This run uses the IHP SG13G2 PDK with a modified .lib file. The gates' delay, capacitance and power values were changed, so the results differ from those of the original IHP SG13G2. The other PDK files (.lef, .gds, wire RC) are unchanged.

$ cat config.mk
export PLATFORM = ihp-sg13g2
export DESIGN_NAME = regalu_sequencer
export DESIGN_NICKNAME = d
export VERILOG_FILES = /design/src/rtl/regalu_pkg.sv /design/src/rtl/regalu_decode.sv /design/src/rtl/regalu_sequencer.sv
export SDC_FILE = /design/constraint.sdc
export NUM_CORES = 1
export LEC_CHECK = 0
export BUFFER_PORTS_ARGS = -buffer_cell sg13g2_buf_2
export CORE_ASPECT_RATIO = 0.6
export CORE_MARGIN = 24
export CORE_UTILIZATION = 30
export CTS_CLUSTER_SIZE = 8
export DETAILED_ROUTE_END_ITERATION = 6
export LIB_FILES = /design/modified/sg13g2_stdcell_typ_1p20V_25C.lib
export PLACE_DENSITY_LB_ADDON = 0.08
export SLEW_MARGIN = 20
export SYNTH_ARGS = -nofsm -noshare
export SYNTH_HDL_FRONTEND = slang
export SYNTH_SLANG_ARGS = --single-unit
$ cat constraint.sdc
create_clock -name Clk -period 1.05 [get_ports Clk]
set_clock_uncertainty 0.15 [all_clocks]
set_input_delay 0 -clock Clk [delete_from_list [all_inputs] [get_ports Clk]]
set_output_delay 0 -clock Clk [all_outputs]
set_load 0.01 [all_outputs]
$ cat src/rtl/regalu_pkg.sv
// regalu_pkg: shared state encoding, instruction codes, ALU opcodes and flag layout for the regalu sequencer
package regalu_pkg;
  typedef enum logic [1:0] {S_IDLE, S_DECODE, S_EXEC, S_WB} state_t;
  localparam logic [3:0] C_RTYPE = 4'b0000;
  localparam logic [3:0] C_ADD   = 4'b0101;
  localparam logic [3:0] C_SUB   = 4'b1001;
  localparam logic [3:0] C_CMP   = 4'b1011;
  localparam logic [3:0] C_AND   = 4'b0001;
  localparam logic [3:0] C_OR    = 4'b0010;
  localparam logic [3:0] C_XOR   = 4'b0011;
  localparam logic [3:0] C_MOV   = 4'b1101;
  localparam int OP_ADD = 0;
  localparam int OP_SUB = 1;
  localparam int OP_CMP = 2;
  localparam int OP_AND = 3;
  localparam int OP_OR  = 4;
  localparam int OP_XOR = 5;
  localparam int OP_MOV = 6;
  localparam int F_C = 4;
  localparam int F_L = 3;
  localparam int F_F = 2;
  localparam int F_Z = 1;
  localparam int F_N = 0;
  localparam logic [4:0] M_ARITH = (5'd1 << F_C) | (5'd1 << F_F);
  localparam logic [4:0] M_CMP   = (5'd1 << F_L) | (5'd1 << F_Z) | (5'd1 << F_N);
endpackage

$ cat src/rtl/regalu_decode.sv
// regalu_decode: combinational instruction decode into ALU opcode, immediate, write/flag controls
//   i_instr      16-bit instruction word
//   o_opcode     ALU operation
//   o_imm        extended immediate (0 for R-type)
//   o_imm_s      ALU second operand comes from the immediate
//   o_writes_reg op writes its destination register
//   o_flag_mask  flag bits the op loads from the ALU
//   o_illegal    instruction is undecodable
module regalu_decode
  import regalu_pkg::*;
#(
  parameter int DATA_W = 16,
  parameter int OP_W   = 5,
  parameter int FLAG_W = 5
) (
  input  logic [15:0]       i_instr,
  output logic [OP_W-1:0]   o_opcode,
  output logic [DATA_W-1:0] o_imm,
  output logic              o_imm_s,
  output logic              o_writes_reg,
  output logic [FLAG_W-1:0] o_flag_mask,
  output logic              o_illegal
);
  logic       w_rtype;
  logic [3:0] w_code;
  logic       w_sext;
  assign w_rtype      = i_instr[15:12] == C_RTYPE;
  assign w_code       = w_rtype ? i_instr[7:4] : i_instr[15:12];
  assign o_imm_s      = !w_rtype;
  assign o_writes_reg = w_code != C_CMP;
  // Logic ops zero-extend so masks keep their upper bits clear; arithmetic and MOV sign-extend.
  assign o_imm = w_rtype ? '0
               : w_sext  ? {{(DATA_W-8){i_instr[7]}}, i_instr[7:0]}
               :           {{(DATA_W-8){1'b0}}, i_instr[7:0]};
  always_comb begin
    o_opcode    = '0;
    o_flag_mask = '0;
    o_illegal   = 1'b0;
    w_sext      = 1'b0;
    case (w_code)
      C_ADD: begin o_opcode = OP_W'(OP_ADD); w_sext = 1'b1; o_flag_mask = FLAG_W'(M_ARITH); end
      C_SUB: begin o_opcode = OP_W'(OP_SUB); w_sext = 1'b1; o_flag_mask = FLAG_W'(M_ARITH); end
      C_CMP: begin o_opcode = OP_W'(OP_CMP); w_sext = 1'b1; o_flag_mask = FLAG_W'(M_CMP); end
      C_AND: o_opcode = OP_W'(OP_AND);
      C_OR:  o_opcode = OP_W'(OP_OR);
      C_XOR: o_opcode = OP_W'(OP_XOR);
      C_MOV: begin o_opcode = OP_W'(OP_MOV); w_sext = 1'b1; end
      default: o_illegal = 1'b1;
    endcase
  end
endmodule

$ cat src/rtl/regalu_sequencer.sv
// regalu_sequencer: IDLE->DECODE->EXEC->WB controller driving the register-file/ALU datapath and holding the flag register
//   Clk, Rst                  clock, synchronous active-high reset
//   instr/instr_valid/instr_ready  instruction handshake (ready only in IDLE)
//   alu_flags                 live ALU flags {C,L,F,Z,N}
//   RdestRegLoc/RsrcRegLoc/Imm/Imm_s/OpCode  datapath controls, held from DECODE through WB
//   buf_en, En                tri-state enable (EXEC, WB), register write enable (WB, non-CMP)
//   flags                     architectural flags
//   done, illegal             end-of-WB pulse, dropped-instruction pulse
module regalu_sequencer
  import regalu_pkg::*;
#(
  parameter int DATA_W = 16,
  parameter int REG_AW = 4,
  parameter int OP_W   = 5,
  parameter int FLAG_W = 5
) (
  input  logic              Clk,
  input  logic              Rst,
  input  logic [15:0]       instr,
  input  logic              instr_valid,
  output logic              instr_ready,
  input  logic [FLAG_W-1:0] alu_flags,
  output logic [REG_AW-1:0] RdestRegLoc,
  output logic [REG_AW-1:0] RsrcRegLoc,
  output logic [DATA_W-1:0] Imm,
  output logic              Imm_s,
  output logic [OP_W-1:0]   OpCode,
  output logic              buf_en,
  output logic              En,
  output logic [FLAG_W-1:0] flags,
  output logic              done,
  output logic              illegal
);
  state_t            r_state;
  state_t            w_next;
  logic [15:0]       r_instr;
  logic [15:0]       w_dec_in;
  logic [OP_W-1:0]   w_opcode;
  logic [DATA_W-1:0] w_imm;
  logic              w_imm_s;
  logic              w_writes_reg;
  logic [FLAG_W-1:0] w_flag_mask;
  logic              w_illegal;
  logic              w_accept;
  // In IDLE the decoder looks at the incoming word so legal controls can be loaded on the accept
  // edge and be visible throughout DECODE; afterwards it looks at the latched copy.
  assign w_dec_in = (r_state == S_IDLE) ? instr : r_instr;
  regalu_decode #(.DATA_W(DATA_W), .OP_W(OP_W), .FLAG_W(FLAG_W)) u_decode (
    .i_instr     (w_dec_in),
    .o_opcode    (w_opcode),
    .o_imm       (w_imm),
    .o_imm_s     (w_imm_s),
    .o_writes_reg(w_writes_reg),
    .o_flag_mask (w_flag_mask),
    .o_illegal   (w_illegal)
  );
  assign instr_ready = r_state == S_IDLE;
  assign w_accept    = instr_ready && instr_valid;
  assign buf_en      = (r_state == S_EXEC) || (r_state == S_WB);
  assign En          = (r_state == S_WB) && w_writes_reg;
  assign done        = r_state == S_WB;
  assign illegal     = (r_state == S_DECODE) && w_illegal;
  always_comb begin
    w_next = r_state;
    case (r_state)
      S_IDLE:   w_next = instr_valid ? S_DECODE : S_IDLE;
      S_DECODE: w_next = w_illegal ? S_IDLE : S_EXEC;
      S_EXEC:   w_next = S_WB;
      default:  w_next = S_IDLE;
    endcase
  end
  always_ff @(posedge Clk) begin
    if (Rst) begin
      r_state     <= S_IDLE;
      r_instr     <= '0;
      RdestRegLoc <= '0;
      RsrcRegLoc  <= '0;
      Imm         <= '0;
      Imm_s       <= 1'b0;
      OpCode      <= '0;
      flags       <= '0;
    end else begin
      r_state <= w_next;
      if (w_accept) r_instr <= instr;
      if (w_accept && !w_illegal) begin
        RdestRegLoc <= REG_AW'(instr[11:8]);
        RsrcRegLoc  <= REG_AW'(instr[3:0]);
        Imm         <= w_imm;
        Imm_s       <= w_imm_s;
        OpCode      <= w_opcode;
      end
      if (r_state == S_WB) flags <= (flags & ~w_flag_mask) | (alu_flags & w_flag_mask);
    end
  end
endmodule

$ cat ihp-sg13g2_excerpts/config.mk
# Some lines of ihp-sg13g2/config.mk
# A value set with ?= is a default, which the design's own settings replace.
export DONT_USE_CELLS += \
sg13g2_lgcp_1 \
sg13g2_sighold \
sg13g2_slgcp_1 \
sg13g2_dfrbp_2
export MIN_ROUTING_LAYER    ?= Metal2
export MAX_ROUTING_LAYER    ?= Metal5
$ cat ihp-sg13g2_excerpts/tech.lef
# Some lines of ihp-sg13g2/lef/sg13g2_tech.lef
LAYER Metal1
  TYPE ROUTING ;
  DIRECTION HORIZONTAL ;
  PITCH 0.42 ;
  WIDTH 0.16 ;
END Metal1
LAYER Metal2
  TYPE ROUTING ;
  DIRECTION VERTICAL ;
  PITCH 0.48 ;
  WIDTH 0.20 ;
END Metal2
LAYER Metal3
  TYPE ROUTING ;
  DIRECTION HORIZONTAL ;
  PITCH 0.42 ;
  WIDTH 0.20 ;
END Metal3
LAYER Metal4
  TYPE ROUTING ;
  DIRECTION VERTICAL ;
  PITCH 0.48 ;
  WIDTH 0.20 ;
END Metal4
LAYER Metal5
  TYPE ROUTING ;
  DIRECTION HORIZONTAL ;
  PITCH 0.42 ;
  WIDTH 0.20 ;
END Metal5
# Some lines of ihp-sg13g2/lef/sg13g2_stdcell.lef
SITE CoreSite
  CLASS CORE ;
  SIZE 0.48 BY 3.78 ;
END CoreSite
$ cat ihp-sg13g2_excerpts/setRC.tcl
# Some lines of ihp-sg13g2/setRC.tcl
# kohm/um and pF/um, for estimates until the routed wires are extracted.
set_layer_rc -layer Metal2 -resistance 2.53519E-03 -capacitance 1.69121E-04
set_layer_rc -layer Metal3 -resistance 1.54329E-03 -capacitance 1.82832E-04
set_layer_rc -layer Metal4 -resistance 6.31424E-04 -capacitance 1.66454E-04
set_layer_rc -layer Metal5 -resistance 6.84051E-04 -capacitance 8.57431E-05
set_wire_rc -signal -resistance 2.07259E-03 -capacitance 1.73072E-04
set_wire_rc -clock -resistance 2.48603E-03 -capacitance 1.44812E-04
$ cat ihp-sg13g2_excerpts/modified/cells.lib
/* modified .lib: these are not the original PDK's values */
/* An excerpt, not the whole library; the values are the modified ones that the flow read. Cells:
   for some kinds of gate, the type with the most instances after synthesis (run 1). It also covers
   part of the worst setup path after layout (run 1). Delay tables are given for some arcs of that
   path, cut to the rows and columns near its slews and loads. Where several tables fit an arc's
   edges, the slowest sets its delay; tables that set no delay on this path are left out. Further
   tables are examples, with their first few index points only. Other cells, attributes and tables
   are omitted. */
/* /design/modified/sg13g2_stdcell_typ_1p20V_25C.lib (modified) */
library (sg13g2_stdcell_typ_1p20V_25C) {
  delay_model : table_lookup;
  capacitive_load_unit (1,pf);
  leakage_power_unit : "1pW";
  time_unit : "1ns";
  voltage_unit : "1V";
  input_threshold_pct_fall : 50;
  input_threshold_pct_rise : 50;
  nom_voltage : 1.2;
  output_threshold_pct_fall : 50;
  output_threshold_pct_rise : 50;
  slew_lower_threshold_pct_fall : 20;
  slew_lower_threshold_pct_rise : 20;
  slew_upper_threshold_pct_fall : 80;
  slew_upper_threshold_pct_rise : 80;
  power_lut_template (POWER_7x7ds1) {
    variable_1 : input_transition_time;
    variable_2 : total_output_net_capacitance;
  }
  lu_table_template (TIMING_DELAY_7x7ds1) {
    variable_1 : input_net_transition;
    variable_2 : total_output_net_capacitance;
  }
  power_lut_template (passive_POWER_7x1ds1) {
    variable_1 : input_transition_time;
  }
  cell (sg13g2_a21oi_1) {
    area : 9.072;
    cell_leakage_power : 66.3967;
    pin (Y) {
      direction : "output";
      function : "!((A1*A2)+B1)";
      max_capacitance : 0.3;
    }
    pin (A1) {
      direction : "input";
      capacitance : 0.00235086;
    }
    pin (A2) {
      direction : "input";
      capacitance : 0.0023786;
    }
    pin (B1) {
      direction : "input";
      capacitance : 0.00224507;
    }
  }
  cell (sg13g2_a221oi_1) {
    area : 14.5152;
    pin (Y) {
      direction : "output";
      function : "!((A1*A2)+(B1*B2)+C1)";
      max_capacitance : 0.3;
      timing () {
        related_pin : "B2";
        timing_sense : negative_unate;
        timing_type : combinational;
        when : "(A1 * !A2 * B1 * !C1)";
        cell_rise (TIMING_DELAY_7x7ds1) {
          index_1 ("0.0186, 0.0966, 0.174");
          index_2 ("0.001, 0.0234");
          values ( \
            "0.109483, 0.313038", \
            "0.138992, 0.344342", \
            "0.160639, 0.371628" \
          );
        }
      }
    }
    pin (A1) {
      direction : "input";
      capacitance : 0.00231391;
    }
    pin (A2) {
      direction : "input";
      capacitance : 0.00234193;
    }
    pin (B1) {
      direction : "input";
      capacitance : 0.00228113;
    }
    pin (B2) {
      direction : "input";
      capacitance : 0.00235606;
    }
    pin (C1) {
      direction : "input";
      capacitance : 0.0022276;
    }
  }
  cell (sg13g2_and2_1) {
    area : 9.072;
    cell_leakage_power : 89.4465;
    pin (X) {
      direction : "output";
      function : "(A*B)";
      max_capacitance : 0.3;
      timing () {
        related_pin : "B";
        timing_sense : positive_unate;
        timing_type : combinational;
        cell_rise (TIMING_DELAY_7x7ds1) {
          index_1 ("0.0186, 0.0966");
          index_2 ("0.001, 0.0234");
          values ( \
            "0.0559829, 0.110369", \
            "0.0804078, 0.135417" \
          );
        }
      }
    }
    pin (A) {
      direction : "input";
      capacitance : 0.0022883;
    }
    pin (B) {
      direction : "input";
      capacitance : 0.00228251;
    }
  }
  cell (sg13g2_buf_1) {
    area : 7.2576;
    cell_leakage_power : 66.1902;
    pin (X) {
      direction : "output";
      function : "A";
      max_capacitance : 0.3;
    }
    pin (A) {
      direction : "input";
      capacitance : 0.00187861;
    }
  }
  cell (sg13g2_buf_2) {
    area : 9.072;
    pin (X) {
      direction : "output";
      function : "A";
      max_capacitance : 0.6;
      timing () {
        related_pin : "A";
        timing_sense : positive_unate;
        timing_type : combinational;
        cell_fall (TIMING_DELAY_7x7ds1) {
          index_1 ("0.0966, 0.174");
          index_2 ("0.001, 0.0468");
          values ( \
            "0.0768897, 0.126518", \
            "0.0957338, 0.146867" \
          );
        }
      }
    }
    pin (A) {
      direction : "input";
      capacitance : 0.00217399;
    }
  }
  cell (sg13g2_dfrbpq_1) {
    area : 48.9888;
    cell_leakage_power : 250.153;
    pin (Q) {
      direction : "output";
      function : "IQ";
      max_capacitance : 0.3;
    }
    pin (CLK) {
      direction : "input";
      capacitance : 0.00246502;
      internal_power () {
        rise_power (passive_POWER_7x1ds1) {
          index_1 ("0.0186, 0.0966, 0.174");
          values ( \
            "0.0154655, 0.0149247, 0.0149617" \
          );
        }
      }
    }
    pin (D) {
      direction : "input";
      capacitance : 0.00126346;
    }
    pin (RESET_B) {
      direction : "input";
      capacitance : 0.00452713;
    }
    ff (IQ,IQN) {
      clear : "RESET_B'";
      clocked_on : "CLK";
      next_state : "D";
    }
  }
  cell (sg13g2_dfrbpq_2) {
    area : 50.8032;
    pin (Q) {
      direction : "output";
      function : "IQ";
      max_capacitance : 0.6;
      timing () {
        related_pin : "CLK";
        timing_sense : non_unate;
        timing_type : rising_edge;
        cell_fall (TIMING_DELAY_7x7ds1) {
          index_1 ("0.0186, 0.0966");
          index_2 ("0.001, 0.0468");
          values ( \
            "0.108417, 0.14896", \
            "0.132842, 0.173338" \
          );
        }
      }
    }
    pin (CLK) {
      direction : "input";
      capacitance : 0.00247336;
    }
    pin (D) {
      direction : "input";
      capacitance : 0.00126672;
    }
    pin (RESET_B) {
      direction : "input";
      capacitance : 0.00456634;
    }
    ff (IQ,IQN) {
      clear : "RESET_B'";
      clocked_on : "CLK";
      next_state : "D";
    }
  }
  cell (sg13g2_inv_1) {
    area : 5.4432;
    cell_leakage_power : 41.5821;
    pin (Y) {
      direction : "output";
      function : "!(A)";
      max_capacitance : 0.3;
      timing () {
        related_pin : "A";
        timing_sense : negative_unate;
        timing_type : combinational;
        cell_rise (TIMING_DELAY_7x7ds1) {
          index_1 ("0.0186, 0.0966, 0.174");
          index_2 ("0.001, 0.0234");
          values ( \
            "0.013984, 0.0577299", \
            "0.0270867, 0.0866177", \
            "0.0336323, 0.1095" \
          );
        }
      }
    }
    pin (A) {
      direction : "input";
      capacitance : 0.00237998;
    }
  }
  cell (sg13g2_mux2_1) {
    area : 18.144;
    cell_leakage_power : 192.144;
    pin (X) {
      direction : "output";
      function : "(!S*A0)+(S*A1)";
      max_capacitance : 0.3;
      timing () {
        related_pin : "S";
        timing_sense : negative_unate;
        timing_type : combinational;
        when : "(A0 * !A1)";
        cell_rise (TIMING_DELAY_7x7ds1) {
          index_1 ("0.0186, 0.0966, 0.174");
          index_2 ("0.001, 0.0234, 0.039");
          values ( \
            "0.0959165, 0.153387, 0.189644", \
            "0.123556, 0.181113, 0.217382", \
            "0.140746, 0.198281, 0.234484" \
          );
        }
      }
      internal_power () {
        related_pin : "S";
        rise_power (POWER_7x7ds1) {
          index_1 ("0.0186, 0.0966");
          index_2 ("0.001, 0.0234, 0.039");
          values ( \
            "0.00835063, 0.00870078, 0.00872608", \
            "0.0082666, 0.00859899, 0.00865272" \
          );
        }
      }
    }
    pin (A0) {
      direction : "input";
      capacitance : 0.00241908;
    }
    pin (A1) {
      direction : "input";
      capacitance : 0.00250961;
    }
    pin (S) {
      direction : "input";
      capacitance : 0.00439377;
    }
  }
  cell (sg13g2_nand2_1) {
    area : 7.2576;
    cell_leakage_power : 56.8719;
    pin (Y) {
      direction : "output";
      function : "!(A*B)";
      max_capacitance : 0.3;
    }
    pin (A) {
      direction : "input";
      capacitance : 0.00202015;
    }
    pin (B) {
      direction : "input";
      capacitance : 0.00208468;
    }
  }
  cell (sg13g2_nand4_1) {
    area : 10.8864;
    pin (Y) {
      direction : "output";
      function : "!(A*B*C*D)";
      max_capacitance : 0.3;
      timing () {
        related_pin : "C";
        timing_sense : negative_unate;
        timing_type : combinational;
        cell_fall (TIMING_DELAY_7x7ds1) {
          index_1 ("0.0186, 0.0966, 0.174");
          index_2 ("0.001, 0.0234");
          values ( \
            "0.0871087, 0.282825", \
            "0.115324, 0.315812", \
            "0.135039, 0.344487" \
          );
        }
      }
    }
    pin (A) {
      direction : "input";
      capacitance : 0.00200972;
    }
    pin (B) {
      direction : "input";
      capacitance : 0.00210724;
    }
    pin (C) {
      direction : "input";
      capacitance : 0.00212035;
    }
    pin (D) {
      direction : "input";
      capacitance : 0.00209954;
    }
  }
  cell (sg13g2_nor2b_1) {
    area : 9.072;
    cell_leakage_power : 98.9961;
    pin (Y) {
      direction : "output";
      function : "!(A+!B_N)";
      max_capacitance : 0.3;
      internal_power () {
        related_pin : "B_N";
        rise_power (POWER_7x7ds1) {
          index_1 ("0.0186, 0.0966, 0.174");
          index_2 ("0.001, 0.0234");
          values ( \
            "0.00488974, 0.00507718", \
            "0.00477809, 0.00501801", \
            "0.00474071, 0.00496108" \
          );
        }
      }
    }
    pin (A) {
      direction : "input";
      capacitance : 0.00198797;
    }
    pin (B_N) {
      direction : "input";
      capacitance : 0.00154083;
    }
  }
  cell (sg13g2_nor2b_2) {
    area : 12.7008;
    pin (Y) {
      direction : "output";
      function : "!(A+!B_N)";
      max_capacitance : 0.6;
      timing () {
        related_pin : "B_N";
        timing_sense : positive_unate;
        timing_type : combinational;
        cell_fall (TIMING_DELAY_7x7ds1) {
          index_1 ("0.0186, 0.0966, 0.174");
          index_2 ("0.001, 0.0468");
          values ( \
            "0.0483342, 0.0895461", \
            "0.0737196, 0.115656", \
            "0.0907226, 0.133622" \
          );
        }
      }
    }
    pin (A) {
      direction : "input";
      capacitance : 0.00385672;
    }
    pin (B_N) {
      direction : "input";
      capacitance : 0.00182272;
    }
  }
  cell (sg13g2_o21ai_1) {
    area : 9.072;
    cell_leakage_power : 59.5208;
    pin (Y) {
      direction : "output";
      function : "!((A1+A2)*B1)";
      max_capacitance : 0.3;
      timing () {
        related_pin : "A1";
        timing_sense : negative_unate;
        timing_type : combinational;
        cell_rise (TIMING_DELAY_7x7ds1) {
          index_1 ("0.0186, 0.0966, 0.174");
          index_2 ("0.001, 0.0234, 0.039");
          values ( \
            "0.0541416, 0.181138, 0.268097", \
            "0.0772321, 0.207386, 0.294574", \
            "0.092246, 0.22985, 0.317357" \
          );
        }
      }
    }
    pin (A1) {
      direction : "input";
      capacitance : 0.00289953;
    }
    pin (A2) {
      direction : "input";
      capacitance : 0.00287292;
    }
    pin (B1) {
      direction : "input";
      capacitance : 0.00276028;
    }
  }
  cell (sg13g2_or3_2) {
    area : 14.5152;
    cell_leakage_power : 73.2655;
    pin (X) {
      direction : "output";
      function : "(A+B+C)";
      max_capacitance : 0.6;
      timing () {
        related_pin : "A";
        timing_sense : positive_unate;
        timing_type : combinational;
        cell_rise (TIMING_DELAY_7x7ds1) {
          index_1 ("0.0186, 0.0966");
          index_2 ("0.001, 0.0468, 0.078");
          values ( \
            "0.0454259, 0.0903569, 0.117152", \
            "0.0721294, 0.117491, 0.144209" \
          );
        }
      }
    }
    pin (A) {
      direction : "input";
      capacitance : 0.00206855;
    }
    pin (B) {
      direction : "input";
      capacitance : 0.00201723;
    }
    pin (C) {
      direction : "input";
      capacitance : 0.00191737;
    }
  }
  cell (sg13g2_tiehi) {
    area : 7.2576;
    cell_leakage_power : 27.2911;
    pin (L_HI) {
      direction : "output";
      function : "1";
    }
  }
  cell (sg13g2_xnor2_1) {
    area : 14.5152;
    cell_leakage_power : 130.494;
    pin (Y) {
      direction : "output";
      function : "!(A^B)";
      max_capacitance : 0.3;
      timing () {
        related_pin : "A";
        timing_sense : non_unate;
        timing_type : combinational;
        cell_rise (TIMING_DELAY_7x7ds1) {
          index_1 ("0.0186, 0.0966");
          index_2 ("0.001, 0.0234, 0.039");
          values ( \
            "0.0511323, 0.17523, 0.259766", \
            "0.0770215, 0.205468, 0.290346" \
          );
        }
      }
    }
    pin (A) {
      direction : "input";
      capacitance : 0.00432878;
    }
    pin (B) {
      direction : "input";
      capacitance : 0.003918;
    }
  }
}
The following results are with the modified .lib, not the original.
After elaboration in Yosys (flattened, before gate mapping)
Index checks and enable logic that the tools add are counted.
{"block": "totals", "ff_bits": 53, "input_bits": 24}
{"block": "op_classes", "eq_ne": 11, "mux": 11, "bitwise": 4, "reduce_logical": 11}
{"operator": "$mux 16", "count": 3}
{"operator": "$pmux 3 s6", "count": 1}
{"operator": "$eq 4x4->1 const B", "count": 3}
{"operator": "$and 5x5->5", "count": 2}
{"operator": "$pmux 5 s2", "count": 1}
{"operator": "$eq 4x2->1 const B", "count": 2}
{"operator": "$reduce_or 7->1", "count": 1}
{"operator": "$pmux 2 s3", "count": 1}
{"operator": "$not 5->5", "count": 1}
{"operator": "$or 5x5->5", "count": 1}
{"operator": "$eq 2x2->1 const B", "count": 2}
{"operator": "$eq 4x1->1 const B", "count": 1}
{"operator": "$eq 4x3->1 const B", "count": 1}
{"operator": "$logic_and 1x1->1", "count": 4}
{"operator": "$logic_not 4->1", "count": 1}
{"operator": "$mux 4", "count": 1}
{"operator": "$ne 4x4->1 const B", "count": 1}
{"operator": "$reduce_or 4->1", "count": 1}
{"operator": "$mux 1", "count": 3}
{"operator": "$eq 2x1->1 const B", "count": 1}
{"operator": "$logic_not 2->1", "count": 1}
{"operator": "$mux 2", "count": 1}
{"operator": "$reduce_or 2->1", "count": 1}
{"operator": "$logic_not 1->1", "count": 1}
{"operator": "$logic_or 1x1->1", "count": 1}

Depth between registers and ports, before layout
Gate-level depths: netlist (run 1).
{"block": "depth", "ltp_word": 10, "mapped_depth": 10, "depth_no_buf": 8}

Modules after synthesis
Synthesis (run 1) repeated with hierarchy kept, for this count alone.
{"block": "unflattened", "hier_cells": 312, "hier_area_um2": 5519.4}
{"module": "regalu_sequencer", "instances": 1, "cells_each": 254, "area_per_inst_um2": 4986.0, "seq_area_each_um2": 2596.4}
{"module": "regalu_decode", "instances": 1, "cells_each": 58, "area_per_inst_um2": 533.4, "seq_area_each_um2": 0.0}

Least setup slack after synthesis (run 1)
Ideal clock, no wire load.
{"block": "synth_timing", "path_kind": "reg2reg", "startpoint": "register r_state[0]", "endpoint": "register OpCode[0]", "arrival_ns": 0.882, "t_required_ns": 0.822, "slack_ns": -0.060, "path_stages_with_launch": 9, "period_less_slack_ns": 1.110, "cell_sequence": "dfrbpq_1 > inv_8 > a221oi_1 > or2_1 > buf_2 > a21o_1 > and2_1 > buf_4 > mux2_1"}
{"block": "synth_between", "elab_chain_cells": 7}
{"element": "start: declaration", "line": "regalu_sequencer.sv:34", "source": "state_t r_state;"}
{"element": "start signal: assignment", "line": "regalu_sequencer.sv:83", "source": "r_state <= w_next;"}
{"element": "$logic_not 2->1 (*)", "line": "regalu_sequencer.sv:47, regalu_sequencer.sv:57"}
{"element": "$mux 16", "line": "regalu_sequencer.sv:47", "source": "assign w_dec_in = (r_state == S_IDLE) ? instr : r_instr;"}
{"element": "$logic_not 4->1", "line": "regalu_decode.sv:27", "source": "assign w_rtype = i_instr[15:12] == C_RTYPE;"}
{"element": "$mux 4", "line": "regalu_decode.sv:28", "source": "assign w_code = w_rtype ? i_instr[7:4] : i_instr[15:12];"}
{"element": "$eq 4x1->1, or another cell as far along", "line": "regalu_decode.sv:40", "source": "case (w_code)"}
{"element": "$reduce_or 7->1 (no line)"}
{"element": "$logic_and 1x1->1", "line": "regalu_sequencer.sv:85", "source": "if (w_accept && !w_illegal) begin"}
{"element": "end signal: assignment", "line": "regalu_sequencer.sv:90", "source": "OpCode <= w_opcode;"}
{"element": "end: declaration", "line": "regalu_sequencer.sv:27", "source": "output logic [OP_W-1:0] OpCode,"}
Mark *: on every way between the ends. The rest lies on a longest branch, timed or not.
A chain may end at the register's enable or synchronous reset.

Worst setup path in the final report (run 1)
{"block": "layout_timing", "startpoint": "register r_instr[6]", "endpoint": "register flags[0]"}
{"block": "layout_between", "elab_chain_cells": 8}
{"element": "start: declaration", "line": "regalu_sequencer.sv:36", "source": "logic [15:0] r_instr;"}
{"element": "start signal: assignment", "line": "regalu_sequencer.sv:84", "source": "if (w_accept) r_instr <= instr;"}
{"element": "$mux 16 (*)", "line": "regalu_sequencer.sv:47"}
{"element": "$mux 4 (*)", "line": "regalu_decode.sv:28"}
{"element": "$eq 4x3->1 or $eq 4x4->1 (tied branches)", "line": "regalu_decode.sv:40"}
{"element": "$reduce_or 2->1 (no line)"}
{"element": "$pmux 5 s2 (*)", "line": "regalu_decode.sv:40"}
{"element": "$not 5->5", "line": "regalu_sequencer.sv:92", "source": "if (r_state == S_WB) flags <= (flags & ~w_flag_mask) | (alu_flags & w_flag_mask);"}
{"element": "$and 5x5->5", "line": "regalu_sequencer.sv:92"}
{"element": "$or 5x5->5 (*)", "line": "regalu_sequencer.sv:92"}
{"element": "end signal: assignment", "line": "regalu_sequencer.sv:92"}
{"element": "end: declaration", "line": "regalu_sequencer.sv:30", "source": "output logic [FLAG_W-1:0] flags,"}
Marks and branches as above.

The excerpt's cells in the synthesized netlist (run 1)
{"cell": "dfrbpq_1", "count": 36, "area_um2": 1763.6}
{"cell": "nor2b_1", "count": 25, "area_um2": 226.8}
{"cell": "nand2_1", "count": 25, "area_um2": 181.4}
{"cell": "mux2_1", "count": 16, "area_um2": 290.3}
{"cell": "buf_1", "count": 15, "area_um2": 108.9}
{"cell": "a21oi_1", "count": 14, "area_um2": 127.0}
{"cell": "inv_1", "count": 11, "area_um2": 59.9}
{"cell": "and2_1", "count": 7, "area_um2": 63.5}
{"cell": "a221oi_1", "count": 6, "area_um2": 87.1}
{"cell": "o21ai_1", "count": 4, "area_um2": 36.3}
{"cell": "or3_2", "count": 2, "area_um2": 29.0}
{"cell": "buf_2", "count": 2, "area_um2": 18.1}
{"cell": "xnor2_1", "count": 1, "area_um2": 14.5}
{"cell": "nand4_1", "count": 1, "area_um2": 10.9}
{"cell": "tiehi", "count": 1, "area_um2": 7.3}
{"cell": "types not in the excerpt (21)", "count": 66, "area_um2": 698.5}
{"cell": "all cells", "count": 232, "area_um2": 3723.1}

Slew, load and delay along the final worst setup path (run 1)
Extracted parasitics: loads include the wires, and delays are computed at the effective capacitance, not at the whole load.
{"block": "layout_path_start", "path_kind": "reg2reg", "launch_clock_arrival_ns": 0.1256}
{"cell": "dfrbpq_2", "arc": "CLK to Q", "edges": "rise to fall", "wire_delay_in_ns": 0.0000, "input_transition_ns": 0.0204, "load_pF": 0.0090, "arc_delay_ns": 0.1161, "t_out_ns": 0.2417}
{"cell": "nor2b_2", "arc": "B_N to Y", "edges": "fall to fall", "wire_delay_in_ns": 0.0001, "input_transition_ns": 0.0181, "load_pF": 0.0050, "arc_delay_ns": 0.0518, "t_out_ns": 0.2936}
{"cell": "a221oi_1", "arc": "B2 to Y", "edges": "fall to rise", "wire_delay_in_ns": 0.0001, "input_transition_ns": 0.0176, "load_pF": 0.0082, "arc_delay_ns": 0.1748, "t_out_ns": 0.4685}
{"cell": "a21o_2", "arc": "B1 to X", "edges": "rise to rise", "wire_delay_in_ns": 0.0001, "input_transition_ns": 0.1692, "load_pF": 0.0228, "arc_delay_ns": 0.1539, "t_out_ns": 0.6225}
{"cell": "nand4_1", "arc": "C to Y", "edges": "rise to fall", "wire_delay_in_ns": 0.0004, "input_transition_ns": 0.0637, "load_pF": 0.0050, "arc_delay_ns": 0.1389, "t_out_ns": 0.7618}
{"cell": "buf_2", "arc": "A to X", "edges": "fall to fall", "wire_delay_in_ns": 0.0001, "input_transition_ns": 0.1109, "load_pF": 0.0178, "arc_delay_ns": 0.0986, "t_out_ns": 0.8604}
{"cell": "mux2_1", "arc": "S to X", "edges": "fall to rise", "wire_delay_in_ns": 0.0003, "input_transition_ns": 0.0328, "load_pF": 0.0063, "arc_delay_ns": 0.1145, "t_out_ns": 0.9752}
{"cell": "and2_1", "arc": "B to X", "edges": "rise to rise", "wire_delay_in_ns": 0.0001, "input_transition_ns": 0.0354, "load_pF": 0.0014, "arc_delay_ns": 0.0623, "t_out_ns": 1.0375}
{"block": "layout_path_end", "arrival_ns": 1.0375, "t_required_ns": 0.9527, "slack_ns": -0.0848}

The following results are with the modified .lib, not the original.
==> impl_metrics.py, run 1 <==
metrics = {
    "outcome": {
        "status": "finished with violations",
        "violations": "negative setup slack",
    },
    "placed_design": {
        "place_inst": 376,
        "portBuffers": 61,
        "dp_hpwl_um": 7580,
        "placed_cell_area_um2": 4860,
        "routabilityCongestion": 0.528,
    },
    "die": {
        "io_pins": 64,
        "row_count": 22,
        "die_height_um": 134,
        "die_w_um": 192,
        "core_um2": 11900,
        "dieArea_um2": 25800,
        "tapCellCount": 0,
        "initial_utilization": 0.312,
    },
    "yosys": {
        "synthCells": 232,
        "synth.cell_area_um2": 3720,
        "yosys_warnings": 1,
        "synth_area_per_cell_um2": 16.0,
        "ys_seq_area_frac": 0.474,
        "ys_seq_elements": 36,
        "synth_cell_type_count": 36,
    },
    "timing": {
        "post-route-period-util": 1.08,
        "layout_setup_ws_ps": -84.9,
        "worst_pin_slew_ps": 169,
        "finalHoldViolCount": 0,
        "rsz0062_at_grt": "true",
        "slew_violations": 0,
        "drv_fanout": 0,
        "finalSetupViolations": 27,
        "fmax_ghz": 0.881,
        "finalCriticalPeriod_ps": 1130,
        "slew_headroom": 0.933,
    },
    "routing": {
        "vias_per_cell": 4.73,
        "routedWlPerCell_um": 22.3,
        "vias": 2069,
        "drt_iter0_drc": 99,
        "route.final.wire_length_um": 9740,
        "ant_nets": 0,
        "drc": 0,
        "first_pass_iters": 4,
    },
    "critical_path": {
        "arrival_ps": 1040,
        "worst_path_max_delay_cell": "a221oi_1",
        "crit_chain": "nor2b_2 -> a221oi_1 -> a21o_2 -> nand4_1 -> buf_2 -> mux2_1 -> and2_1",
        "cp-start-kind": "flip-flop",
        "cpLargestDelayFamily": "compound AO/OA/AOI/OAI gates",
        "cp_num_buf_inv": 1,
        "worst_setup_path_end_kind": "flip-flop",
        "max_stage_delay_ps": 170,
        "setup.worst_path.class": "flip-flop to flip-flop",
        "required_ps": 950,
        "cp_max_fo": 4,
    },
    "global_routing": {
        "grt_pass1_wl_um": 15100,
        "grt.metal3_usage": 0.105,
        "grt-ovfl-total": 0,
        "grt_pass1_vias": 2344,
        "grt_max_degree": 9,
        "antenna_found_initial": 0,
        "grt-busiest-layer": "Metal2",
        "grt_use_metal2": 0.111,
        "grt_use_metal4": 0,
        "grt_usage": 0.0539,
    },
    "cells_and_area": {
        "fin_cells": 437,
        "drive_above_1_share": 0.272,
        "post-route-cell-area_um2": 5870,
        "n_antenna_cell": 0,
        "synthToLayoutAreaGrowth_pct": 57.6,
        "fill_cells": 750,
        "nets": 456,
    },
    "cts": {
        "clockBufferDepth": 2,
        "insertion_delay_ps": 130,
        "cts_buffers": 9,
        "cts_tree": "done",
        "cts-htree-levels": 3,
        "cts.clk_slew.worst_paths_ps": 20,
        "cts_root_buf": "buf_8",
        "cts_sinks": 36,
    },
    "worst_hold_path": {
        "hold_path.class": "primary input to flip-flop",
    },
    "power": {
        "power_density_nw_per_um2": 822,
        "p_leak_nw": 203,
        "peakVddDrop_v": 0.00492,
    },
    "job": {
        "maxCapViolations": 0,
    },
}
[tightest hold or removal path, stage by stage]
cell and delay [ps]:
buf_2 60, nand3_1 50, a221oi_1 80, mux2_1 90
[layout by cell type, fill, tap and decap left out, types with 9 or more instances in the layout]
master / netlist / routed
mux2_1: 16 / 16
buf_1: 15 / 74
nand2_1: 25 / 24
a21o_1: 10 / 10
dfrbpq_1: 36 / 29
nor2_1: 16 / 13
a21oi_1: 14 / 11
nor2b_1: 25 / 23
dlygate4sd3_1: 0 / 24
inv_1: 11 / 15
tiehi: 1 / 36
buf_8: 1 / 16
buf_2: 2 / 69
nor3_1: 11 / 9
[what timing repair did]
item                                    CTS  global route
setup buffers                            13            10
endpoints found under the setup margin   28            29
hold buffers                             24             0
endpoints found under the hold margin    32             0
resized for setup                        24            14
pin swaps                                11            24
[metrics by stage]
stage	power [mW]	TNS, ps	hold WS, ps	worst slack, ps	util
finish	4.82	-1360	27.8	-84.9	0.491
CTS	4.80	-1040	19.3	-64.8	0.480
floorplan	3.23	-110	-84.6	-35.6	-
global placement	3.52	-1620	-9.73	-111	0.407
detailed placement	3.52	-1770	-7.61	-91.7	0.407
global route	5.03	-4010	61.9	-186	0.491
[final cells by class]
class | instances | area (um^2) | area share
tie cells | 38 | 276 | 0.0470
clock inverters | 4 | 21.8 | 0.00371
inverters | 14 | 99.8 | 0.0170
repair buffers | 173 | 1730 | 0.294
flip-flops and latches | 36 | 1780 | 0.303
multi-input cells | 160 | 1730 | 0.295
clock buffers | 12 | 234 | 0.0399
[Yosys cell counts]
cell type | number | area [um^2]
and2_1 | 7 | 63.5
nor2_1 | 16 | 116
and4_1 | 1 | 14.5
buf_1 | 15 | 109
a21oi_2 | 3 | 43.5
tielo | 1 | 7.26
nand2_2 | 1 | 10.9
inv_8 | 1 | 18.1
buf_2 | 2 | 18.1
a21o_2 | 1 | 14.5
dfrbpq_1 | 36 | 1760
a221oi_1 | 6 | 87.1
o21ai_1 | 4 | 36.3
nor2_2 | 1 | 10.9
nor3_1 | 11 | 99.8
nor2b_1 | 25 | 227
nand4_1 | 1 | 10.9
or3_2 | 2 | 29.0
or3_1 | 1 | 12.7
nand2_1 | 25 | 181
mux2_1 | 16 | 290
nor4_2 | 1 | 21.8
nand3_1 | 6 | 54.4
inv_4 | 2 | 21.8
tiehi | 1 | 7.26
a22oi_1 | 1 | 10.8
a21o_1 | 10 | 127
xnor2_1 | 1 | 14.5
buf_8 | 1 | 23.6
nand3b_1 | 1 | 12.7
nor4_1 | 2 | 21.8
inv_1 | 11 | 59.9
a21oi_1 | 14 | 127
nand2b_1 | 1 | 9.07
or2_1 | 2 | 18.1
buf_4 | 2 | 29.0
[logic make-up (layout without fill, tap and decap cells)]
| family | count (synthesis) | in the layout | synth area share |
|---|---|---|---|
| AO/OA/AOI/OAI | 39 | 39 | 0.120 |
| XOR/XNOR | 1 | 1 | 0.00390 |
| buffers and inverters | 34 | 203 | 0.0750 |
| flip-flops | 36 | 36 | 0.474 |
| multiplexers | 16 | 16 | 0.0780 |
| other | 2 | 38 | 0.00390 |
| AND/OR/NAND/NOR | 104 | 104 | 0.246 |
[flip-flops by register name, summed over array words and instances (netlist names)]
register / cells
Imm: 9
Imm_s: 1
OpCode: 3
RdestRegLoc: 4
RsrcRegLoc: 4
flags: 5
r_instr: 8
r_state: 2
[layer usage]
metal,wire length (um),vias up
Metal4,52,0
Metal5,0,-
Metal1,-,1170
Metal3,5260,10
Metal2,4420,889
[path summary, 6_finish.rpt]
path,from,cells past startpoint,endpoint,slack (ps)
worst max-delay path,r_instr[6]$_SDFFE_PP0P_,7,flags[0]$_SDFFE_PP0P_,-80
worst min-delay path,instr[7],4,Imm[14]$_SDFFE_PP0P_,30
worst max register to register,r_instr[6]$_SDFFE_PP0P_,7,flags[0]$_SDFFE_PP0P_,-80
worst min register to register,Imm[7]$_SDFFE_PP0P_,2,Imm[7]$_SDFFE_PP0P_,60
[where the power goes]
part	internal [mW]	switching, mW
Sequential	2.81	0.0329
Combinational	0.517	0.365
Clock	0.733	0.369
Total	4.06	0.767
Power figures use the tool's default switching activity.
==> run 2: changes to the inputs <==
--- a/config.mk
+++ b/config.mk
@@ -7,7 +7,7 @@
 export LEC_CHECK = 0
 export BUFFER_PORTS_ARGS = -buffer_cell sg13g2_buf_2
 export CORE_ASPECT_RATIO = 0.6
-export CORE_MARGIN = 24
+export CORE_MARGIN = 20
 export CORE_UTILIZATION = 30
 export CTS_CLUSTER_SIZE = 8
 export DETAILED_ROUTE_END_ITERATION = 6
@@ -16,4 +16,5 @@
 export SLEW_MARGIN = 20
 export SYNTH_ARGS = -nofsm -noshare
 export SYNTH_HDL_FRONTEND = slang
+export SYNTH_HIERARCHICAL = 1
 export SYNTH_SLANG_ARGS = --single-unit
The following results are with the modified .lib, not the original.
==> run 2 against run 1 <==
Effect of this change: the run still ends with negative setup slack unresolved; largest cell class unchanged; critical endpoint is now Imm[10]$_SDFFE_PP0P_; largest power group unchanged; clock power rose by 5%; synthesized cell count rose by 28%; via count rose by 15%; utilization fell by 5.8 points; count of clock-buffer cells in the layout fell by 3; non-clock buffer count fell by 1; register-to-register slack got worse by 140 ps; critical path type unchanged; first-iteration DRC count rose by 16%; power rose by 23%; fmax fell by 11%; cell count rose by 15%.
==> impl_metrics.py, run 2 <==
metrics = {
    "die": {
        "tapCellCount": 0,
        "io_pins": 64,
        "die_height_um": 141,
        "initial_utilization": 0.311,
        "row_count": 26,
        "die_w_um": 209,
        "dieArea_um2": 29600,
        "core_um2": 16600,
    },
    "global_routing": {
        "grt-ovfl-total": 0,
        "grt_pass1_vias": 2751,
        "antenna_found_initial": 0,
        "grt_max_degree": 9,
        "grt_pass1_wl_um": 17400,
        "grt_usage": 0.0521,
    },
    "critical_path": {
        "worst_path_max_delay_cell": "mux2_1",
        "arrival_ps": 1180,
        "crit_chain": "or2_1 -> inv_8 -> mux2_1 -> nor2b_1 -> a21o_1 -> buf_1 -> nor2_2 -> o21ai_1 -> nor3_2 -> buf_2 -> buf_8 -> mux2_1",
        "cp_common_cell": "mux2_1",
        "setup.worst_path.class": "flip-flop to flip-flop",
        "worst_setup_path_end_kind": "flip-flop",
        "cpLargestDelayFamily": "multiplexers",
        "cp-start-kind": "flip-flop",
        "cp_num_buf_inv": 4,
        "max_stage_delay_ps": 140,
        "cp_max_fo": 8,
        "required_ps": 950,
    },
    "cts": {
        "cts.clk_slew.worst_paths_ps": 20,
        "clockBufferDepth": 2,
        "cts_sinks": 49,
        "cts_buffers": 9,
        "cts-htree-levels": 3,
        "insertion_delay_ps": 130,
        "cts_root_buf": "buf_8",
        "cts_tree": "done",
    },
    "cells_and_area": {
        "drive_above_1_share": 0.224,
        "final_common_cell": "nor2b_1",
        "final_cell_mix": "nor2b_1, buf_2, buf_1",
        "post-route-cell-area_um2": 7170,
        "largest_reg_flops": 16,
        "fin_util": 0.433,
        "regMostFlops": "Imm",
        "fill_cells": 1076,
        "synthToLayoutAreaGrowth_pct": 39.4,
        "top_regs": "Imm (16), r_instr (12)",
        "multiInputGateArea_um2": 2400,
        "regArea_um2": 2400,
        "nets": 520,
        "n_antenna_cell": 0,
    },
    "timing": {
        "fmax_ghz": 0.782,
        "setup_tns_ps": -8130,
        "drv_fanout": 0,
        "finalHoldViolCount": 0,
        "finalSetupViolations": 38,
        "slew_headroom": 0.947,
        "post-route-period-util": 1.22,
        "rsz0062_at_grt": "true",
        "worst_pin_slew_ps": 133,
        "hold_slack_ps": 55.1,
        "finalCriticalPeriod_ps": 1280,
        "layout_setup_ws_ps": -229,
        "slew_violations": 0,
    },
    "power": {
        "peakVddDrop_v": 0.00717,
        "power_density_nw_per_um2": 824,
        "p_leak_nw": 304,
    },
    "routing": {
        "first_pass_iters": 4,
        "route.final.wire_length_um": 10900,
        "vias": 2383,
        "drt_iter0_drc": 115,
        "vias_per_cell": 4.76,
        "ant_nets": 0,
        "routedWlPerCell_um": 21.7,
        "drc": 0,
    },
    "yosys": {
        "synthCells": 296,
        "synth_area_per_cell_um2": 17.4,
        "yosys_warnings": 4,
        "synth.cell_area_um2": 5140,
    },
    "worst_hold_path": {
        "hold_path.class": "flip-flop to flip-flop",
    },
    "placed_design": {
        "routabilityCongestion": 0.506,
        "dp_slack_ps": -295,
        "dp_hpwl_um": 8600,
        "placed_cell_area_um2": 6270,
        "portBuffers": 63,
    },
    "job": {
        "maxCapViolations": 0,
    },
    "outcome": {
        "status": "finished with violations",
        "violations": "negative setup slack",
    },
}
[run 2: changes by cell type in the layout (fill, tap and decap cells not counted), moves of 6 or more]
| cell | delta |
|---|---|
| nor2b_1 | +54 |
| mux2_1 | +27 |
| dfrbpq_1 | +19 |
| nand2_1 | -15 |
| nand3_1 | +13 |
| tiehi | +13 |
| nor2_1 | -10 |
| buf_1 | -9 |
| a21o_1 | -8 |
| buf_2 | +7 |
| nor3_1 | -7 |
| dfrbpq_2 | -6 |
[run 2: final cells by class]
class	instances	area share
Inverter	4	0.00481
Clock buffer	9	0.0296
Multi-Input combinational cell	209	0.335
Clock inverter	7	0.00531
Timing Repair Buffer	172	0.239
Sequential cell	49	0.335
Tie cell	51	0.0516
[run 2: through the flow]
stage | total power, mW | std cells
after global routing | 6.13 | 501
final | 5.91 | 501
after floorplan | 4.40 | 345
after detailed placement | 4.63 | 446
after global placement | 4.62 | 446
after CTS | 5.97 | 497
[run 2: worst register-to-register path, stage by stage (launching register included)]
cell      delay, ps
dfrbpq_2        110
or2_1            90
inv_8            30
mux2_1          140
nor2b_1          50
a21o_1          110
buf_1            60
nor2_2           30
o21ai_1          70
nor3_2           80
buf_2            90
buf_8            70
mux2_1          120
[run 2: what timing repair did]
item / 4_1_cts / 5_1_grt
pin swaps: 9 / 10
setup endpoints to repair: 42 / 43
setup buffers: 11 / 4
cloned: 0 / 0
hold buffers: 25 / 0
hold endpoints to repair: 26 / 0
resized for setup: 21 / 8
[run 2: per-layer routing]
layer | global-route usage | up-vias | share of wire | routed length, um
Metal1 | - | 1370 | - | -
Metal2 | 0.115 | 1007 | 0.50 | 5400
Metal3 | 0.0958 | 6 | 0.50 | 5470
Metal4 | 0 | 0 | 0.0011 | 12
Metal5 | 0 | - | 0 | 0
[run 2: final timing paths]
| kind | start | end | slack [ps] | cells past startpoint |
|---|---|---|---|---|
| worst max register to register | r_state[1]$_SDFF_PP0_ | Imm[10]$_SDFFE_PP0P_ | -230 | 12 |
| worst min-delay path | r_state[0]$_SDFF_PP0_ | r_state[0]$_SDFF_PP0_ | 60 | 2 |
| worst max-delay path | r_state[1]$_SDFF_PP0_ | Imm[10]$_SDFFE_PP0P_ | -230 | 12 |
| worst min register to register | r_state[0]$_SDFF_PP0_ | r_state[0]$_SDFF_PP0_ | 60 | 2 |
[run 2: power breakdown]
group	internal [mW]	switching (mW)
sequential	3.75	0.0280
combinational	0.611	0.361
clock	0.709	0.453
total	5.07	0.841
==> run 3: changes to the inputs <==
==> constraint.sdc (replaced) <==
create_clock -name Clk -period 1.05 [get_ports Clk]
set_clock_uncertainty 0.15 [all_clocks]
set_input_delay 0.0525 -clock Clk [delete_from_list [all_inputs] [get_ports Clk]]
set_output_delay 0.0525 -clock Clk [all_outputs]
set_load 0.01 [all_outputs]
The following results are with the modified .lib, not the original.
==> run 3 against run 2 <==
Effect of this change: global-route usage about the same; sequential share of layout area is 0.96 points lower; combinational power is 12% higher; hold slack got worse by 29 ps; non-clock buffer count is 4 higher; the run still ends with negative setup slack unresolved; highest routed layer unchanged; fmax fell by 2.2%; cell count rose by 0.80%; worst setup slack worse by 28 ps; die area unchanged; power increased by 2.0%; wire length is 2.0% higher; largest cell class is now multi-input combinational cells.
==> impl_metrics.py, run 3 (synthesis results as in run 2) <==
metrics = {
    "placed_design": {
        "placed_cell_area_um2": 6280,
        "portBuffers": 63,
        "dp_hpwl_um": 8580,
        "routabilityCongestion": 0.506,
    },
    "die": {
        "initial_utilization": 0.311,
        "die_w_um": 209,
        "dieArea_um2": 29600,
        "tapCellCount": 0,
        "die_height_um": 141,
        "io_pins": 64,
        "row_count": 26,
        "core_um2": 16600,
    },
    "routing": {
        "ant_nets": 0,
        "routedWlPerCell_um": 22.0,
        "first_pass_iters": 4,
        "vias": 2440,
        "route.final.wire_length_um": 11100,
        "drt_iter0_drc": 105,
        "vias_per_cell": 4.83,
        "drc": 0,
    },
    "timing": {
        "post-route-period-util": 1.25,
        "fmax_ghz": 0.765,
        "layout_setup_ws_ps": -258,
        "slew_violations": 0,
        "rsz0062_at_grt": "true",
        "slew_headroom": 0.935,
        "finalHoldViolCount": 0,
        "finalSetupViolations": 38,
        "hold_slack_ps": 26.0,
        "worst_pin_slew_ps": 162,
        "finalCriticalPeriod_ps": 1310,
        "drv_fanout": 0,
    },
    "critical_path": {
        "rr_startpoint": "r_state[1]$_SDFF_PP0_",
        "worst_setup_path_end_kind": "flip-flop",
        "crit_path_start": "r_state[1]$_SDFF_PP0_",
        "reg2reg_to": "Imm[4]$_SDFFE_PP0P_",
        "arrival_ps": 1210,
        "rr_worst_depth": 11,
        "setup.worst_path.class": "flip-flop to flip-flop",
        "required_ps": 950,
        "cp_max_fo": 8,
        "cp-start-kind": "flip-flop",
        "r2r_setup_slack_ps": -260,
    },
    "worst_hold_path": {
        "min_from": "instr_valid",
        "min_to": "r_state[0]$_SDFF_PP0_",
        "hold_path.class": "primary input to flip-flop",
        "hold_depth": 4,
    },
    "cts": {
        "cts.clk_slew.worst_paths_ps": 20,
        "cts_buffers": 9,
        "cts_root_buf": "buf_8",
        "clockBufferDepth": 2,
        "cts-htree-levels": 3,
        "cts_sinks": 49,
        "insertion_delay_ps": 130,
        "cts_tree": "done",
    },
    "cells_and_area": {
        "final_common_cell": "nor2b_1",
        "nets": 524,
        "regMostFlops": "Imm",
        "n_antenna_cell": 0,
        "fill_cells": 1067,
        "drive_above_1_share": 0.224,
        "post-route-cell-area_um2": 7380,
        "synthToLayoutAreaGrowth_pct": 43.6,
        "final_cell_mix": "nor2b_1, buf_2, buf_1",
        "top_regs": "Imm (16), r_instr (12)",
        "largest_reg_flops": 16,
    },
    "global_routing": {
        "grt_pass1_vias": 2720,
        "grt_pass1_wl_um": 17500,
        "antenna_found_initial": 0,
        "grt_max_degree": 9,
        "grt-ovfl-total": 0,
        "grt_usage": 0.0525,
    },
    "power": {
        "power_density_nw_per_um2": 817,
        "p_leak_nw": 302,
        "peakVddDrop_v": 0.0110,
    },
    "outcome": {
        "status": "finished with violations",
        "violations": "negative setup slack",
    },
    "job": {
        "maxCapViolations": 0,
    },
}
==> run 3: changes by cell type in the layout (fill, tap and decap cells not counted), sizes merged <==
cell  delta
buf      +4
==> run 3: where the power goes <==
part	switching, mW	total, mW	internal, mW
clock	0.453	1.16	0.709
sequential	0.0287	3.78	3.75
combinational	0.382	1.09	0.709
total	0.863	6.03	5.17
==> run 3: layout make-up <==
cell class / count / area [um^2] / area share
Inverter: 4 / 34.5 / 0.00467
Clock inverter: 7 / 38.1 / 0.00516
Tie cell: 51 / 370 / 0.0501
Timing Repair Buffer: 176 / 1920 / 0.260
Clock buffer: 9 / 212 / 0.0288
Multi-Input combinational cell: 209 / 2410 / 0.326
Sequential cell: 49 / 2400 / 0.325
==> run 3: what timing repair did <==
action	CTS	global route
hold endpoints to repair	25	0
gates resized for setup	24	18
hold buffers	25	0
setup buffers	20	2
endpoints found under the setup margin	42	43
pin swaps	12	14
cloned	0	0
==> run 3: worst max-delay path, cell delays in order (launching register included) <==
cell      delay (ps)
dfrbpq_2         110
or2_2             90
inv_8             30
mux2_2           170
nor2_2            50
buf_2             60
a21o_1           100
o21ai_1           90
nor3_2           110
buf_8             90
buf_1             50
mux2_1           130
==> run 3: how the worst max path moves through the flow <==
stage	cells past startpoint	slack (ps)	end
detailed placement	11	-320	Imm[12]$_SDFFE_PP0P_
global route	10	-310	illegal
global placement	11	-220	Imm[10]$_SDFFE_PP0P_
CTS	10	-250	illegal
floorplan	14	-310	flags[1]$_SDFFE_PP0P_
finish	11	-260	Imm[4]$_SDFFE_PP0P_
==> run 3: metrics by stage <==
stage,utilization,std cells,setup slack [ps],TNS (ps),power [mW]
6_report,0.446,505,-258,-9020,6.03
5_1_grt,0.446,505,-312,-11110,6.24
4_1_cts,0.435,505,-251,-8880,6.00
3_5_place_dp,0.379,447,-317,-10490,4.63
3_3_place_gp,0.379,447,-219,-7480,4.63
2_1_floorplan,-,345,-307,-10700,4.40
==> run 3: layer usage <==
layer   GRT usage  vias up  wire length, um  part of all wire
Metal1          -     1379                -                 -
Metal2      0.117     1051             5510              0.50
Metal3     0.0950       10             5570              0.50
Metal4          0        0               26            0.0023
Metal5          0        -                0                 0
